**config.mk**
```make
export PLATFORM = asap7
export DESIGN_NAME = nibbler_core
export DESIGN_NICKNAME = d
export VERILOG_FILES = /design/src/rtl/nibbler_pkg.sv /design/src/rtl/nibbler_stack.sv /design/src/rtl/nibbler_core.sv
export SDC_FILE = /design/constraint.sdc
export NUM_CORES = 1
export LEC_CHECK = 0
export BUFFER_PORTS_ARGS = -buffer_cell BUFx2_ASAP7_75t_R
export CAP_MARGIN = 20
export CORE_AREA = 1.5 1.5 13.8 14
export CORNER = BC
export DETAILED_ROUTE_END_ITERATION = 8
export DIE_AREA = 0 0 15.3 15.5
export PLACE_DENSITY = 0.81
export SYNTH_ARGS = -nofsm -noshare
export SYNTH_HDL_FRONTEND = slang
export SYNTH_SLANG_ARGS = --single-unit
export TNS_END_PERCENT = 10
```
**constraint.sdc**
```tcl
# times in ps, capacitances in fF
create_clock -name clk -period 207 [get_ports clk]
set_clock_uncertainty 15 [all_clocks]
set_input_delay 41.4 -clock clk [delete_from_list [all_inputs] [get_ports clk]]
set_output_delay 41.4 -clock clk [all_outputs]
set_load 2 [all_outputs]
```
**src/rtl/nibbler_pkg.sv**
```systemverilog
// Shared types and default parameters for the nibbler core:
// opcode set, control states and the reset-time configuration constants.
package nibbler_pkg;

  localparam int DEF_DATA_W      = 4;
  localparam int DEF_ADDR_W      = 12;
  localparam int DEF_STACK_DEPTH = 4;
  localparam int OPC_W           = 4;

  typedef enum logic [OPC_W-1:0] {
    OP_NOP  = 4'h0,
    OP_LDI  = 4'h1,
    OP_ADDI = 4'h2,
    OP_CMPI = 4'h3,
    OP_NORI = 4'h4,
    OP_IN   = 4'h5,
    OP_OUT  = 4'h6,
    OP_JMP  = 4'h7,
    OP_JC   = 4'h8,
    OP_JZ   = 4'h9,
    OP_JNZ  = 4'hA,
    OP_CALL = 4'hB,
    OP_RET  = 4'hC,
    OP_ANDI = 4'hD,
    OP_XORI = 4'hE,
    OP_HALT = 4'hF
  } opcode_e;

  typedef enum logic [1:0] {
    ST_FETCH = 2'd0,
    ST_EXEC  = 2'd1,
    ST_HALT  = 2'd2
  } state_e;

endpackage

```
**src/rtl/nibbler_stack.sv**
```systemverilog
// Return-address LIFO: push writes at sp and increments, pop reads sp-1 and
// decrements. Callers must not push when full or pop when empty.
module nibbler_stack #(
  parameter int WIDTH = 12,
  parameter int DEPTH = 4
) (
  input  logic             clk,
  input  logic             reset,
  input  logic             push,
  input  logic             pop,
  input  logic [WIDTH-1:0] din,
  output logic [WIDTH-1:0] dout,
  output logic             full,
  output logic             empty
);

  localparam int SP_W  = $clog2(DEPTH + 1);
  localparam int IDX_W = (DEPTH > 1) ? $clog2(DEPTH) : 1;

  logic [SP_W-1:0]  sp;
  logic [WIDTH-1:0] mem [DEPTH];
  logic [IDX_W-1:0] wr_idx;
  logic [IDX_W-1:0] rd_idx;

  assign wr_idx = IDX_W'(sp);
  assign rd_idx = IDX_W'(sp - SP_W'(1));
  assign full   = (sp == SP_W'(DEPTH));
  assign empty  = (sp == '0);
  assign dout   = mem[rd_idx];

  always_ff @(posedge clk or posedge reset) begin
    if (reset) begin
      sp <= '0;
    end else if (push && !full) begin
      sp <= sp + SP_W'(1);
    end else if (pop && !empty) begin
      sp <= sp - SP_W'(1);
    end
  end

  // NOTE: entries are not reset; sp alone defines which entries are live,
  // so clearing the array would only cost reset fan-out.
  always_ff @(posedge clk) begin
    if (push && !full) mem[wr_idx] <= din;
  end

endmodule

```
**src/rtl/nibbler_core.sv**
```systemverilog
// Fetch/execute core: FETCH waits on prog_valid and latches IR, EXEC applies
// one instruction to A/flags/PC/stack, HALT is left only through reset.
module nibbler_core
  import nibbler_pkg::*;
#(
  parameter int DATA_W      = DEF_DATA_W,
  parameter int ADDR_W      = DEF_ADDR_W,
  parameter int STACK_DEPTH = DEF_STACK_DEPTH
) (
  input  logic                    clk,
  input  logic                    reset,
  output logic [ADDR_W-1:0]       prog_addr,
  output logic                    prog_req,
  input  logic                    prog_valid,
  input  logic [OPC_W+ADDR_W-1:0] prog_data,
  input  logic [DATA_W-1:0]       in_port,
  output logic [DATA_W-1:0]       out_port,
  output logic                    out_stb,
  output logic [DATA_W-1:0]       acc,
  output logic                    flag_c,
  output logic                    flag_z,
  output logic                    halted,
  output logic                    fault
);

  state_e                    state, state_n;
  logic [ADDR_W-1:0]         pc, pc_n, pc_inc;
  logic [OPC_W+ADDR_W-1:0]   ir;
  opcode_e                   op;
  logic [ADDR_W-1:0]         imm;
  logic [DATA_W-1:0]         imm_d;
  logic [DATA_W:0]           sum;
  logic [DATA_W-1:0]         acc_n, out_port_n;
  logic                      c_n, z_n, stb_n, fault_n;
  logic                      push, pop, stk_full, stk_empty;
  logic [ADDR_W-1:0]         ret_addr;

  assign op     = opcode_e'(ir[OPC_W+ADDR_W-1:ADDR_W]);
  assign imm    = ir[ADDR_W-1:0];
  assign imm_d  = imm[DATA_W-1:0];
  assign pc_inc = pc + ADDR_W'(1);
  assign sum    = {1'b0, acc} + {1'b0, imm_d};

  assign prog_addr = pc;
  assign prog_req  = (state == ST_FETCH);
  assign halted    = (state == ST_HALT);

  nibbler_stack #(
    .WIDTH (ADDR_W),
    .DEPTH (STACK_DEPTH)
  ) u_stack (
    .clk   (clk),
    .reset (reset),
    .push  (push),
    .pop   (pop),
    .din   (pc_inc),
    .dout  (ret_addr),
    .full  (stk_full),
    .empty (stk_empty)
  );

  // NOTE: every output of this block is given a default first, so no path
  // through the case statements can leave one unassigned and infer a latch.
  always_comb begin
    state_n    = state;
    pc_n       = pc;
    acc_n      = acc;
    c_n        = flag_c;
    z_n        = flag_z;
    out_port_n = out_port;
    stb_n      = 1'b0;
    fault_n    = fault;
    push       = 1'b0;
    pop        = 1'b0;

    case (state)
      ST_FETCH: if (prog_valid) state_n = ST_EXEC;
      ST_EXEC: begin
        state_n = ST_FETCH;
        pc_n    = pc_inc;
        case (op)
          OP_NOP: ;
          OP_LDI: begin acc_n = imm_d; z_n = (imm_d == '0); end
          OP_ADDI: begin
            acc_n = sum[DATA_W-1:0];
            c_n   = sum[DATA_W];
            z_n   = (sum[DATA_W-1:0] == '0);
          end
          OP_CMPI: begin c_n = (acc >= imm_d); z_n = (acc == imm_d); end
          OP_NORI: begin acc_n = ~(acc | imm_d); z_n = ((acc | imm_d) == '1); end
          OP_IN:   begin acc_n = in_port; z_n = (in_port == '0); end
          OP_OUT:  begin out_port_n = acc; stb_n = 1'b1; end
          OP_JMP:  pc_n = imm;
          OP_JC:   if (flag_c) pc_n = imm;
          OP_JZ:   if (flag_z) pc_n = imm;
          OP_JNZ:  if (!flag_z) pc_n = imm;
          OP_CALL: begin
            if (stk_full) begin
              pc_n    = pc;
              fault_n = 1'b1;
              state_n = ST_HALT;
            end else begin
              push = 1'b1;
              pc_n = imm;
            end
          end
          OP_RET: begin
            if (stk_empty) begin
              pc_n    = pc;
              fault_n = 1'b1;
              state_n = ST_HALT;
            end else begin
              pop  = 1'b1;
              pc_n = ret_addr;
            end
          end
          OP_ANDI: begin acc_n = acc & imm_d; z_n = ((acc & imm_d) == '0); end
          OP_XORI: begin acc_n = acc ^ imm_d; z_n = ((acc ^ imm_d) == '0); end
          OP_HALT: begin pc_n = pc; state_n = ST_HALT; end
        endcase
      end
      default: ;
    endcase
  end

  // NOTE: state registers use non-blocking assignments so every register
  // samples the pre-edge values, independent of statement order.
  always_ff @(posedge clk or posedge reset) begin
    if (reset) begin
      state    <= ST_FETCH;
      pc       <= '0;
      ir       <= '0;
      acc      <= '0;
      flag_c   <= 1'b0;
      flag_z   <= 1'b0;
      out_port <= '0;
      out_stb  <= 1'b0;
      fault    <= 1'b0;
    end else begin
      state    <= state_n;
      pc       <= pc_n;
      acc      <= acc_n;
      flag_c   <= c_n;
      flag_z   <= z_n;
      out_port <= out_port_n;
      out_stb  <= stb_n;
      fault    <= fault_n;
      if (state == ST_FETCH && prog_valid) ir <= prog_data;
    end
  end

endmodule

```
==> results.sh <==
export IMPL_coreArea_sq_um=148.9
export IMPL_cts_tree="done"
export IMPL_cp_start_kind="flop"
export IMPL_layout_commonest_cell="NAND2x1"
export IMPL_max_slew_margin=0.5946
export IMPL_num_rows=45
export IMPL_htreeDepth=3
export IMPL_drc=0
export IMPL_grt_max_degree=46
export IMPL_layout_common_cells="94 x NAND2x1, 83 x BUFx3, 79 x OA21x2, 74 x BUFx2, 58 x INVx1"
export IMPL_num_nets_final=834
export IMPL_finalSetupViolations=71
export IMPL_place_detailed_hpwl_um=1320
export IMPL_r2r_slack_ps=-13
export IMPL_status="finished with violations"
export IMPL_initialDrtViolationCount=195
export IMPL_yosys_warnings=1
export IMPL_postLayoutCellArea_sq_um=101.0
export IMPL_synth_ff_type="DFFHQNx1"
export IMPL_top_level_ports=49
export IMPL_min_period_ps=220.1
export IMPL_gr_total_overflow=0
export IMPL_num_vias=6519
export IMPL_maxSlewViolCount=0
export IMPL_grt_pass1_wl_um=2865
export IMPL_numCtsBuffers=9
export IMPL_wl_per_cell_um=2.030
export IMPL_syn_area_sq_um=81.25
export IMPL_postSynthRegisterBits=93
export IMPL_root_buffer="BUFx4"
export IMPL_finalCritPeriodShare=1.063
export IMPL_die_h_um=15.50
export IMPL_arrival_ps=242
export IMPL_dpl_instance_area_sq_um=93.15
export IMPL_grt_pass1_vias=5931
export IMPL_wl_um=1837
export IMPL_max_cap_viol_count=0
export IMPL_synth_cell_types=42
export IMPL_drt_pass1_iterations=4
export IMPL_insertion_delay_ps=52
export IMPL_worstSetupPathType="reg2reg"
export IMPL_hold_viol=6
export IMPL_io_buffers=48
export IMPL_syn_avg_cell_area_sq_um=0.1304
export IMPL_vias_per_cell=7.203
export IMPL_fin_cells=905
export IMPL_violations="negative hold slack, negative setup slack"
export IMPL_ir_worst_vdd_v=0.01175
export IMPL_gp_congestion=0.5708
export IMPL_clk_pin_slew_ps=22
export IMPL_start_util=0.5456
export IMPL_required_ps=229
export IMPL_cp_max_fo=4
export IMPL_area_delta_synth_final_pct=24.30
export IMPL_rr_startpoint="ir[15]"
export IMPL_clockBufferDepth=2
export IMPL_hp_class="in2async"
export IMPL_rsz0062_at_grt="true"
export IMPL_numClockSinks=93
export IMPL_fill_cells=694
export IMPL_die_w_um=15.30
export IMPL_ant_nets=0
export IMPL_fmax_mhz=4543
export IMPL_endpoint_kind="flop"
export IMPL_timing_final_ws_setup_ps=-13.11
export IMPL_drive_gt1_frac=0.4663
export IMPL_synth_cells=623
export IMPL_rr_worst_depth=7
export IMPL_async_flop_share=0.4839
export IMPL_post_place_cells=838
export IMPL_r2r_end="u_stack.sp[0]"
export IMPL_p_per_area_nw_per_um2=49330
export IMPL_track_usage=0.09236
export IMPL_power_leakage_nw=63.09
export IMPL_worst_slew_pin_slew_ps=129.7
export IMPL_die_area_sq_um=237.2
export IMPL_ys_seq_area_frac=0.3822
export IMPL_whs_ps=-2.393
export IMPL_n_antenna_cell=0
==> Yosys cell counts (7+ instances only) <==
cell type    instances  area (sq um)
NAND2x1             95         8.311
OA21x2              79         8.063
INVx1               63         2.756
DFFHQNx1            48         14.00
DFFASRHQNx1         45         17.06
AO21x1              37         3.237
OA211x2             32         3.732
BUFx2               28         2.041
OAI21x1             23         2.683
AND2x2              18         1.575
BUFx3               18         1.575
AND3x1              13         1.137
NOR2x1              12         1.050
AND4x1              11         1.123
AOI21x1              9         1.050
OR3x1                9        0.7873
XNOR2x2              9         1.443
AOI22x1              7         1.021
OR2x2                7        0.6124
==> routing by layer <==
layer  vias to the layer above  wire, um  share of wire  track usage
M7                           -         0              0            0
M6                           0         0              0            0
M5                           0        51          0.028      0.02493
M4                          55       195           0.11      0.02103
M3                         501       946           0.51       0.1942
M2                        3522       644           0.35       0.2069
M1                        2441         -              -            -
==> per-stage QoR <==
stage	hold WS [ps]	setup slack, ps	utilization	setup TNS [ps]	power [mW]
global route	0.06818	-15.26	0.6781	-732.5	5.127
global placement	23.47	-6.028	0.6255	-224.8	4.242
CTS	0.009548	-12.54	0.6653	-241.4	4.831
detailed placement	24.30	-10.50	0.6255	-409.1	4.285
floorplan	22.18	-21.09	-	-989.3	3.645
finish	-2.393	-13.11	0.6781	-587.2	4.982
==> logic make-up after synthesis <==
logic type	share of synthesized area
buffers and inverters	0.09026
adder cells (fa/ha/maj)	0.01220
AO/OA/AOI/OAI	0.2806
flip-flops	0.3822
other	0.0005383
AND/OR/NAND/NOR	0.2040
XOR/XNOR	0.03015
==> power breakdown <==
group          leakage (nW)  total, mW  internal (mW)  switching [mW]
registers              11.7       1.36           1.12           0.236
logic                  50.0       3.20           1.70            1.50
clock network          1.42      0.422          0.169           0.253
==> worst max-delay path by stage <==
stage           start            end  slack [ps]  cells after the start
6_report       ir[15]  u_stack.sp[0]         -13                      7
5_1_grt        ir[12]   prog_addr[3]         -15                      6
4_1_cts        ir[15]   prog_addr[8]         -13                      8
3_5_place_dp   ir[15]         acc[3]         -11                      8
3_3_place_gp   ir[12]         flag_z          -6                      7
2_1_floorplan  ir[14]   prog_addr[2]         -21                      8
==> repair_timing <==
item                                    in CTS  in global routing
endpoints found under the setup margin      72                 75
gates cloned                                 1                  1
resized for setup                           21                 18
setup buffers                               12                  8
pin swaps                                   29                 20
endpoints found under the hold margin       16                  2
hold buffers                                28                  2
==> cell type report <==
| cell class | instances | area, sq um | area share |
|---|---|---|---|
| Inverter | 65 | 2.974 | 0.02945 |
| Clock inverter | 5 | 0.6998 | 0.006929 |
| Tap cell | 90 | 2.624 | 0.02599 |
| Tie cell | 45 | 1.968 | 0.01949 |
| Sequential cell | 93 | 31.06 | 0.3075 |
| Multi-Input combinational cell | 413 | 43.83 | 0.4340 |
| Timing Repair Buffer | 183 | 16.59 | 0.1643 |
| Clock buffer | 11 | 1.254 | 0.01242 |
==> flip-flops by register name, indices dropped and copies added (netlist names), 2 cells and up <==
signal       count
u_stack.mem     48
ir              16
prog_addr       12
acc              4
out_port         4
u_stack.sp       3
state            2
==> critical path: stages (launching register included) <==
cell         delay (ps)
DFFASRHQNx1          59
NOR2x1               23
AND3x4               28
BUFx3                15
AND2x2               14
AO21x1               15
OA21x2               17
XNOR2x2              20
Power figures use the tool's default switching activity.
